**config.mk**
```make
export PLATFORM = ihp-sg13g2
export DESIGN_NAME = hash_output_serializer
export DESIGN_NICKNAME = d
export VERILOG_FILES = /design/src/rtl/hash_output_serializer.sv
export SDC_FILE = /design/constraint.sdc
export NUM_CORES = 1
export LEC_CHECK = 0
export BUFFER_PORTS_ARGS = -buffer_cell sg13g2_buf_1
export CAP_MARGIN = 20
export CORE_AREA = 18 18 561 564
export CTS_CLUSTER_DIAMETER = 120
export CTS_CLUSTER_SIZE = 6
export DETAILED_ROUTE_END_ITERATION = 8
export DIE_AREA = 0 0 579 582
export GPL_ROUTABILITY_DRIVEN = 0
export HOLD_SLACK_MARGIN = 0.1
export PLACE_DENSITY = 0.3
export SLEW_MARGIN = 0
export SYNTH_ARGS = -nofsm -noshare
export SYNTH_HDL_FRONTEND = slang
export SYNTH_SLANG_ARGS = --single-unit
```
**constraint.sdc**
```tcl
create_clock -name CLK -period 17.3 [get_ports CLK]
set_clock_uncertainty 0.15 [all_clocks]
set_input_delay 4.325 -clock CLK [delete_from_list [all_inputs] [get_ports CLK]]
set_output_delay 4.325 -clock CLK [all_outputs]
set_load 0.1 [all_outputs]
```
**src/rtl/hash_output_serializer.sv**
```systemverilog
// hash_output_serializer: captures the leading digest bits of the Keccak state and streams them as valid/ready words
module hash_output_serializer #(
  parameter int DIGEST_SIZE = 224,
  parameter int WORD_WIDTH  = 64
) (
  input  logic                  CLK,
  input  logic                  A_RST,
  input  logic                  CE,
  input  logic [0:1599]         STATE_IN,
  input  logic                  HASH_VALID,
  output logic                  READY_FOR_HASH,
  output logic [0:WORD_WIDTH-1] DIGEST_DATA,
  output logic                  DIGEST_VALID,
  input  logic                  DIGEST_READY,
  output logic                  DIGEST_LAST,
  output logic                  OVERRUN
);
  localparam int NUM_WORDS = (DIGEST_SIZE + WORD_WIDTH - 1) / WORD_WIDTH;
  localparam int CW = NUM_WORDS > 1 ? $clog2(NUM_WORDS) : 1;
  localparam int TW = NUM_WORDS * WORD_WIDTH;
  localparam logic [CW-1:0] LAST_W = CW'(NUM_WORDS - 1);
  typedef enum logic {IDLE, SEND} state_t;
  state_t state, state_nxt;
  logic [CW-1:0] wcnt, wcnt_nxt;
  logic [0:TW-1] dig_reg, dig_nxt, cap_word;
  logic ovr_nxt, xfer, fin, cap;
  // Leading DIGEST_SIZE state bits, MSB-first, zero-padded to whole words
  assign cap_word = TW'(({TW'(0), STATE_IN} >> (1600 - DIGEST_SIZE)) << (TW - DIGEST_SIZE));
  assign READY_FOR_HASH = state == IDLE;
  assign DIGEST_VALID = state == SEND;
  assign DIGEST_LAST = DIGEST_VALID && wcnt == LAST_W;
  assign DIGEST_DATA = dig_reg[int'(wcnt) * WORD_WIDTH +: WORD_WIDTH];
  // Next state: a final transfer frees the buffer in the same cycle, so a coincident hash is captured back-to-back
  always_comb begin
    xfer = CE && state == SEND && DIGEST_READY;
    fin = xfer && wcnt == LAST_W;
    cap = CE && HASH_VALID && (state == IDLE || fin);
    state_nxt = cap ? SEND : fin ? IDLE : state;
    wcnt_nxt = (cap || fin) ? '0 : xfer ? wcnt + 1'b1 : wcnt;
    dig_nxt = cap ? cap_word : dig_reg;
    ovr_nxt = CE ? HASH_VALID && !cap : OVERRUN;
  end
  // State register; everything holds when CE is low because the next values do
  always_ff @(posedge CLK or posedge A_RST) begin
    if (A_RST) begin
      state <= IDLE;
      wcnt <= '0;
      dig_reg <= '0;
      OVERRUN <= 1'b0;
    end else begin
      state <= state_nxt;
      wcnt <= wcnt_nxt;
      dig_reg <= dig_nxt;
      OVERRUN <= ovr_nxt;
    end
  end
endmodule

```
# After elaboration in Yosys (flattened, before gate mapping)
# Cells that the tools add are included.
totals:
  in_bits: 1605
  output_inout_bits: 68
  register_bits: 228
op_classes:
  bitwise_logic: 2
  shift: 1
  muxes: 4
  n_addsub: 1
  reduce_logical: 12
  eq_ne: 1
op_table:
  columns: ["operator", "count"]
  rows:
  - ["$shiftx 256x32->257", 1]
  - ["$not 8->32", 1]
  - ["$logic_and 1x1->1", 7]
  - ["$mux 2", 2]
  - ["$reduce_bool 2->1", 2]
  - ["$add 2x1->2 const B", 1]
  - ["$eq 2x2->1 const B", 1]
  - ["$logic_or 1x1->1", 2]
  - ["$mux 1", 2]
  - ["$logic_not 1->1", 1]
  - ["$not 1->1", 1]

# Logic depth before layout (Yosys ltp)
# Gate-level depths: netlist (run 1).
depth:
  depth_word: 7
  mapped_depth: 7

# Worst setup path after synthesis (run 1)
# No wires, ideal clock.
synth_timing:
  path_kind: "flip-flop to output port"
  start: "register wcnt[0]"
  end: "output port DIGEST_DATA[60] (netlist name)"
  stages_incl_launch_ff: 6
  path_slack_ps: 11443
  t_arrival_ps: 1382
  t_required_ps: 12825
  cell_sequence: "dfrbpq_1 buf_8 buf_2 buf_2 a21oi_1 o21ai_1"
synth_between:
  elab_chain_cells: 2
synth_rtl:
  columns: ["element", "line", "rtl"]
  rows:
  - ["start: declaration", "24", "logic [CW-1:0] wcnt, wcnt_nxt;"]
  - ["start signal: assignment", "52", "wcnt <= wcnt_nxt;"]
  - ["$not 8->32 (implied by the code)", "32", "assign DIGEST_DATA = dig_reg[int'(wcnt) * WORD_WIDTH +: WORD_WIDTH];"]
  - ["$shiftx 256x32->257", "32", null]
  - ["end: declaration", "12", "output logic [0:WORD_WIDTH-1] DIGEST_DATA,"]
# No other way between the ends.

# Worst setup path after layout (run 1)
layout_timing:
  start: "register wcnt[1]"
  end: "output port DIGEST_DATA[62] (netlist name)"
# The elaborated chain is that of the path after synthesis.

==> impl_metrics.json, run 1 <==
{
  "power_density_mw_per_mm2": 123.1,
  "cts_tree": "built",
  "slew_headroom_pct": 78.39,
  "vias": 6768,
  "viasPerCell": 6.209,
  "htreeDepth": 3,
  "drive_gt1_share_pct": 4.876,
  "drt_iter0_drc": 189,
  "io-pin-count": 1673,
  "synth_comb_area_leader": "multiplexers",
  "power_frac_clock_pct": 22.3,
  "rows": 144,
  "crit_path_max_fanout": 8,
  "hold_class": "reg -> reg",
  "min_from": "OVERRUN",
  "fmax_mhz": 138.4,
  "start_kind": "flop",
  "cts_resized": 0,
  "numCtsBuffers": 49,
  "yosys.area_share.simple_pct": 3.259,
  "totalWireLength_um": 68540,
  "layout_common_cells": "buf_1 (398), dfrbpq_1 (228), mux2_1 (226)",
  "clock-sinks": 228,
  "timing.final.max_slew_violations": 0,
  "clk_path_buf_depth": 3,
  "drc": 0,
  "final_common_cell": "buf_1",
  "hold_buffers": 0,
  "ant_nets": 0,
  "cp_data_arrival_time_ps": 2750,
  "status": "completed",
  "ys_warn_count": 1,
  "crit_start": "wcnt[1]",
  "synth_xor_area_share_pct": 0,
  "clk_latency_ps": 290,
  "initial_core_util_pct": 6.431,
  "fp.dieW_um": 579,
  "crit_slowest_cell": "nor2b_1",
  "slowest_delay_ps": 480,
  "largest_reg_flops": 224,
  "syn_area_sq_mm": 0.01899,
  "hold_ws_ps": 141.1,
  "wl_per_cell_um": 62.88,
  "netSwitchingFraction_pct": 35.39,
  "finalSetupTns_ps": 0,
  "combPwrFrac_pct": 36.3,
  "grt_pass1_vias": 8026,
  "synth_compound_area_share_pct": 3.373,
  "ir_worst_vdd_v": 0.0006906,
  "grt_overflow": 0,
  "period_needed_ps": 7226,
  "syn_avg_cell_area_sq_um": 27.68,
  "dp_hpwl_um": 58230,
  "min_period_over_period_pct": 41.77,
  "dieArea_sq_mm": 0.3370,
  "cts.reportedPaths.clkPinSlew_ps": 20,
  "internal-power_mw": 1.807,
  "ys_seq_area_share_pct": 58.83,
  "setup_viol": 0,
  "synth_mux_area_share_pct": 28.02,
  "reg2reg_slack_ps": 13880,
  "leakage_nw": 17110,
  "worst_path_most_repeated_cell": "buf_1",
  "drv_fanout": 0,
  "worstSetupPathType": "reg -> out",
  "path_cells": "nor2b_1 -> buf_1 -> buf_1 -> buf_1 -> buf_1 -> buf_1 -> nand2_1 -> o21ai_1 -> buf_1",
  "cp-end-kind": "primary output",
  "synth_fp_nets": 2291,
  "tightest_slew_ps": 541.8,
  "finalHoldViolations": 0,
  "fin_area_sq_mm": 0.02294,
  "tap_cells": 0,
  "p_sw_mw": 0.9994,
  "total_power_mw": 2.824,
  "grt_max_degree": 9,
  "area_growth_syn_to_layout_pct": 20.81,
  "clockRootBuffer": "buf_16",
  "pwr-share-seq_pct": 41.4,
  "cts_setup_buffers": 0,
  "ys_types": 17,
  "grt_usage_pct": 2.616,
  "die_h_um": 582,
  "synthCells": 686,
  "nets": 2689,
  "io_buffers": 296,
  "rsz0062_at_grt": "no",
  "synth_seq_cells": 228,
  "place_area_sq_mm": 0.02066,
  "coreArea_sq_mm": 0.2952,
  "drv_cap": 0,
  "drt-pass1-iter-count": 4,
  "crit_required_ps": 12820,
  "antenna_found_initial": 27,
  "grt_pass1_wl_um": 88830,
  "worstReg2RegStart": "wcnt[1]"
}
-- cell families after synthesis --
group,count (synthesis)
buf+inv,55
mux,258
compound gates,70
flops,228
simple gates,75
-- cell usage after synthesis --
library cell	count	area share [%]
a21oi_1	32	1.5
a21oi_2	1	0.076
and2_1	1	0.048
and3_1	1	0.067
buf_1	17	0.65
buf_16	18	4.3
buf_2	7	0.33
buf_8	9	1.1
dfrbpq_1	228	59
inv_1	4	0.11
mux2_1	226	22
mux4_1	32	6.4
nand2_1	37	1.4
nand3_1	2	0.096
nand4_1	1	0.057
nor2b_1	33	1.6
o21ai_1	37	1.8
-- area by class of cell --
cell class | instances | area [sq um]
fillers | 22280 | 272300
repair buffers | 398 | 2889
flip-flops and latches | 228 | 11170
clock inverters | 5 | 39.92
multi-input cells | 403 | 6579
diodes | 3 | 16.33
inverters | 4 | 21.77
clock buffers | 49 | 2223
-- through the flow --
step	instances	utilization (%)	setup WS, ps
2_1_floorplan	686	-	8759
3_3_place_gp	1033	6.997	10150
3_5_place_dp	1033	6.997	10150
4_1_cts	1087	7.764	9790
5_1_grt	1088	7.765	9626
6_report	1090	7.769	10070
-- worst max-delay path, delay by kind of cell (launching register included) --
family | cells | cell delay, ps
AOI/OAI and AO/OA | 1 | 80
and+or+nand+nor | 2 | 560
DFF | 1 | 340
buffers and inverters | 6 | 1460
-- power by group through the flow --
| stage | registers [mW] | clock network, mW | logic, mW |
|---|---|---|---|
| finish | 1.17 | 0.631 | 1.02 |
| global route | 1.20 | 0.653 | 1.10 |
| CTS | 1.18 | 0.627 | 1.06 |
| detailed placement | 1.18 | 0 | 1.05 |
| global placement | 1.18 | 0 | 1.06 |
| floorplan | 1.15 | 0 | 0.852 |
-- metal layers --
layer / vias to the layer above / part of all wire [%] / routed length (um) / global-route usage [%]
Metal1: 3504 / - / - / -
Metal3: 54 / 54 / 36740 / 5.132
Metal2: 3178 / 46 / 31380 / 5.317
Metal5: - / 0.36 / 246 / 0
Metal4: 32 / 0.25 / 171 / 0
-- worst paths after layout --
| kind | end | cells after the start |
|---|---|---|
| setup / recovery | DIGEST_DATA[62] | 9 |
| max in group asynchronous | dig_reg[190] | 9 |
| hold / removal | OVERRUN | 2 |
| setup reg to reg | dig_reg[156] | 11 |
| min in group asynchronous | dig_reg[194] | 2 |
| hold reg to reg | OVERRUN | 2 |
No activity file was read; power rests on OpenSTA's default activity.
==> inputs of run 2 (changes only) <==
CORE_AREA = 18 18 552 555   (was 18 18 561 564)
DIE_AREA = 0 0 570 573   (was 0 0 579 582)
clock period = 7.4 ns   (was 17.3 ns; I/O delays follow)
==> run 2 against run 1 <==
Net effect:
- cell area decreased by 0.16%
- die area decreased by 3.1%
- core utilization increased by 0.28 points
- highest routed layer unchanged
- routed wire length decreased by 9.1%
==> impl_metrics.json, run 2 (same netlist as run 1, synthesis figures left out) <==
{
  "status": "completed",
  "busiest_layer": "Metal2",
  "area_growth_syn_to_layout_pct": 20.62,
  "layout_common_cells": "buf_1 (393), dfrbpq_1 (228), mux2_1 (226)",
  "grt_pass1_wl_um": 82890,
  "tightest_slew_ps": 545.0,
  "use_metal3_pct": 4.828,
  "wl_metal4_um": 517,
  "htreeDepth": 3,
  "clock-sinks": 228,
  "nets": 2686,
  "slowest_delay_ps": 400,
  "clk_latency_ps": 290,
  "route.layer.metal2.wl_um": 28300,
  "use_metal4_pct": 0.08943,
  "wl_metal3_um": 33170,
  "crit_family": "buffers and inverters",
  "dp_hpwl_um": 52290,
  "die_h_um": 573,
  "cts_tree": "built",
  "timing.final.max_slew_violations": 0,
  "period_needed_ps": 4744,
  "rows": 141,
  "hold_buffers": 0,
  "cp-end-kind": "primary output",
  "cts_resized": 0,
  "antenna_found_initial": 22,
  "grt_pass1_vias": 7989,
  "setup_viol": 0,
  "drc": 0,
  "viasPerCell": 6.185,
  "coreArea_sq_mm": 0.2845,
  "vias": 6705,
  "hold_class": "reg -> reg",
  "clk_path_buf_depth": 3,
  "largest_reg_flops": 224,
  "initial_core_util_pct": 6.674,
  "path_cells": "buf_1 -> buf_1 -> buf_1 -> buf_1 -> buf_1 -> mux4_1 -> buf_1",
  "cts.reportedPaths.clkPinSlew_ps": 20,
  "crit_path_max_fanout": 8,
  "worstSetupPathType": "reg -> out",
  "slew_headroom_pct": 78.26,
  "io-pin-count": 1673,
  "worst_path_most_repeated_cell": "buf_1",
  "crit_slowest_cell": "buf_1",
  "fillers": 21420,
  "finalHoldViolations": 0,
  "crit_buf_inv": 6,
  "tap_cells": 0,
  "drv_cap": 0,
  "grt_usage_pct": 2.476,
  "grt_overflow": 0,
  "final_common_cell": "buf_1",
  "drt-pass1-iter-count": 4,
  "cts_setup_buffers": 0,
  "drv_fanout": 0,
  "totalWireLength_um": 62290,
  "rsz0062_at_grt": "no",
  "min_period_over_period_pct": 64.11,
  "clockRootBuffer": "buf_16",
  "fmax_mhz": 210.8,
  "dieArea_sq_mm": 0.3266,
  "start_kind": "flop",
  "crit_required_ps": 5400,
  "numCtsBuffers": 48,
  "io_buffers": 296,
  "fp.dieW_um": 570,
  "drive_gt1_share_pct": 5.083,
  "cp_data_arrival_time_ps": 2740,
  "wl_per_cell_um": 57.46,
  "drt_iter0_drc": 262,
  "use_metal2_pct": 4.978,
  "grt_max_degree": 9,
  "ant_nets": 0,
  "finalSetupTns_ps": 0
}
[run 2: cell count changes in the layout (fill, tap and decap cells not counted), sizes merged]
cell       delta
antennanp     -1
buf           -2
inv           -3
[run 2: worst register-to-register path, delay by kind of cell (launching register included)]
kind | cells | stage delay [ps]
muxes | 1 | 210
AOI/OAI and AO/OA | 1 | 380
DFF | 1 | 350
buffers and inverters | 9 | 2240
and+or+nand+nor | 1 | 200
[run 2: through the flow]
step / instance area [sq um] / cells / util, % / hold WS [ps] / setup slack, ps
finish: 22900 / 1084 / 8.050 / 161.6 / 2656
global route: 22900 / 1084 / 8.050 / 171.5 / 2177
detailed placement: 20650 / 1031 / 7.259 / 157.5 / 2729
CTS: 22890 / 1082 / 8.046 / 165.2 / 2319
floorplan: 18990 / 686 / - / 146.7 / 1334
global placement: 20650 / 1031 / 7.259 / 156.7 / 2719
[run 2: per-layer routing]
layer   vias up  part of all wire, %
Metal2     3121                   45
Metal3       60                   53
Metal4       36                 0.83
Metal1     3488                    -
Metal5        -                 0.48
[run 2: path summary, 6_finish.rpt]
kind	startpoint	to	slack [ps]	cells after the start
max in group asynchronous	A_RST	dig_reg[91]	3810	8
worst min register to register	dig_reg[45]	dig_reg[45]	160	1
worst max register to register	wcnt[0]	dig_reg[188]	3750	12
worst min-delay path	dig_reg[45]	dig_reg[45]	160	1
worst max-delay path	wcnt[0]	DIGEST_DATA[7]	2660	7
min in group asynchronous	A_RST	dig_reg[149]	1860	2
[run 2: area by class of cell]
class                   count  area, sq um  share of cell area [%]
inverters                   4        21.77                 0.09507
repair buffers            396         2879                   12.57
flip-flops and latches    228        11170                   48.77
clock inverters             2        18.14                 0.07923
diodes                      2        10.89                 0.04754
multi-input cells         403         6579                   28.73
clock buffers              49         2223                   9.705
Power of run 2 is not shown: default switching activity piles up to over one toggle a cycle in this logic, so the estimate is an artifact.
==> inputs of run 3 (changes only) <==
CORE_AREA = 18 18 546 549   (was 18 18 552 555)
DIE_AREA = 0 0 564 567   (was 0 0 570 573)
clock period = 4.29 ns   (was 7.4 ns; I/O delays follow)
==> run 3 against run 2 <==
Net effect:
- cell area grew 2.9%
- register-to-register slack got worse by 1900 ps
- clock-buffer cell count rose by 1
- routed wire length grew 5.2%
- non-clock buffer count up 10
- die area is 2.1% lower
- core utilization is 0.39 points higher
- sequential cell count is the same
- setup slack got worse by 1700 ps
- first-iteration DRC count decreased by 30%
- via count grew 1.2%
- critical endpoint is now DIGEST_DATA[37]
==> impl_metrics.json, run 3 (same netlist as run 1, synthesis figures left out) <==
{
  "status": "completed",
  "io-pin-count": 1673,
  "tightest_slew_ps": 540.6,
  "clk_latency_ps": 290,
  "ant_nets": 0,
  "finalHoldViolations": 0,
  "path_cells": "buf_1 -> buf_1 -> buf_1 -> buf_1 -> o21ai_1 -> buf_8",
  "crit_buf_inv": 5,
  "reg2reg_depth": 8,
  "cts_resized": 0,
  "grt_usage_pct": 2.648,
  "crit_required_ps": 3070,
  "cp_data_arrival_time_ps": 2080,
  "slowest_delay_ps": 360,
  "fillers": 20910,
  "final_common_cell": "buf_1",
  "cts_tree": "built",
  "htreeDepth": 3,
  "cts.reportedPaths.clkPinSlew_ps": 20,
  "grt_max_degree": 9,
  "drv_fanout": 0,
  "holdPathEnd": "OVERRUN",
  "clockRootBuffer": "buf_16",
  "reg2reg_to": "dig_reg[15]",
  "crit_start": "wcnt[1]",
  "drt_iter0_drc": 183,
  "vias": 6783,
  "viasPerCell": 6.155,
  "fin_area_sq_mm": 0.02357,
  "coreArea_sq_mm": 0.2792,
  "tap_cells": 0,
  "slew_headroom_pct": 78.44,
  "min_period_over_period_pct": 76.90,
  "timing.final.max_slew_violations": 0,
  "worstReg2RegStart": "wcnt[0]",
  "hold_buffers": 0,
  "cp-end-kind": "primary output",
  "drive_gt1_share_pct": 8.577,
  "worstSetupPathType": "reg -> out",
  "grt_overflow": 0,
  "hold_class": "reg -> reg",
  "wl_metal4_um": 163,
  "grt_pass1_vias": 8049,
  "initial_core_util_pct": 6.801,
  "rsz0062_at_grt": "no",
  "finalSetupTns_ps": 0,
  "clk_path_buf_depth": 3,
  "reg2reg_slack_ps": 1810,
  "place_area_sq_mm": 0.02126,
  "area_growth_syn_to_layout_pct": 24.16,
  "fp.dieW_um": 564,
  "io_buffers": 296,
  "critical_path_depth": 6,
  "drc": 0,
  "wl_per_cell_um": 59.45,
  "drv_cap": 0,
  "crit_slowest_cell": "buf_1",
  "antenna_found_initial": 19,
  "totalWireLength_um": 65520,
  "fmax_mhz": 303.1,
  "period_needed_ps": 3299,
  "min_from": "OVERRUN",
  "layout_common_cells": "buf_1 (366), dfrbpq_1 (228), mux2_1 (226)",
  "wl_metal3_um": 35340,
  "dieArea_sq_mm": 0.3198,
  "grt_pass1_wl_um": 86050,
  "crit_family": "buffers and inverters",
  "route.layer.metal2.wl_um": 29870,
  "setup_viol": 0,
  "start_kind": "flop",
  "dp_hpwl_um": 55530,
  "largest_reg_flops": 224,
  "cts_setup_buffers": 0,
  "clock-sinks": 228,
  "rows": 140,
  "nets": 2697,
  "die_h_um": 567,
  "hold_depth": 2,
  "numCtsBuffers": 49,
  "drt-pass1-iter-count": 4,
  "crit_path_max_fanout": 8,
  "worst_path_most_repeated_cell": "buf_1"
}
==> run 3: worst max-delay path by stage <==
stage / endpoint
after detailed placement: dig_reg[15]
after floorplan: DIGEST_VALID
after global routing: DIGEST_DATA[40]
after CTS: DIGEST_DATA[40]
final: DIGEST_DATA[37]
after global placement: dig_reg[207]
==> run 3: per-layer routing <==
layer	track usage, %	up-vias	part of all wire, %
Metal2	5.369	3188	46
Metal4	0	18	0.25
Metal1	-	3522	-
Metal3	5.206	55	54
Metal5	0	-	0.21
==> run 3: worst reg2reg max path, stage by stage, from the launching register on <==
cell and delay (ps):
dfrbpq_1 270, buf_1 300, nand3_1 230, a21oi_2 290
buf_1 200, buf_1 250, buf_1 220, buf_1 240
mux2_1 210
==> run 3: cell type report <==
type / count / area (sq um) / share of cell area, %
inverters: 4 / 23.59 / 0.1001
clock inverters: 5 / 34.47 / 0.1462
repair buffers: 406 / 3487 / 14.79
flip-flops and latches: 228 / 11170 / 47.38
diodes: 6 / 32.66 / 0.1385
clock buffers: 50 / 2246 / 9.529
multi-input cells: 403 / 6579 / 27.91
==> run 3: through the flow <==
| stage | util (%) | cells | hold slack (ps) | setup WS, ps |
|---|---|---|---|---|
| after CTS | 8.432 | 1096 | 156.4 | 848.4 |
| final | 8.444 | 1102 | 142.0 | 991.0 |
| after floorplan | - | 686 | 146.7 | 904.6 |
| after global placement | 7.615 | 1041 | 157.1 | 1219 |
| after detailed placement | 7.615 | 1041 | 149.0 | 1202 |
| after global routing | 8.432 | 1096 | 167.8 | 718.4 |
Power of run 3 is left out for the same reason.
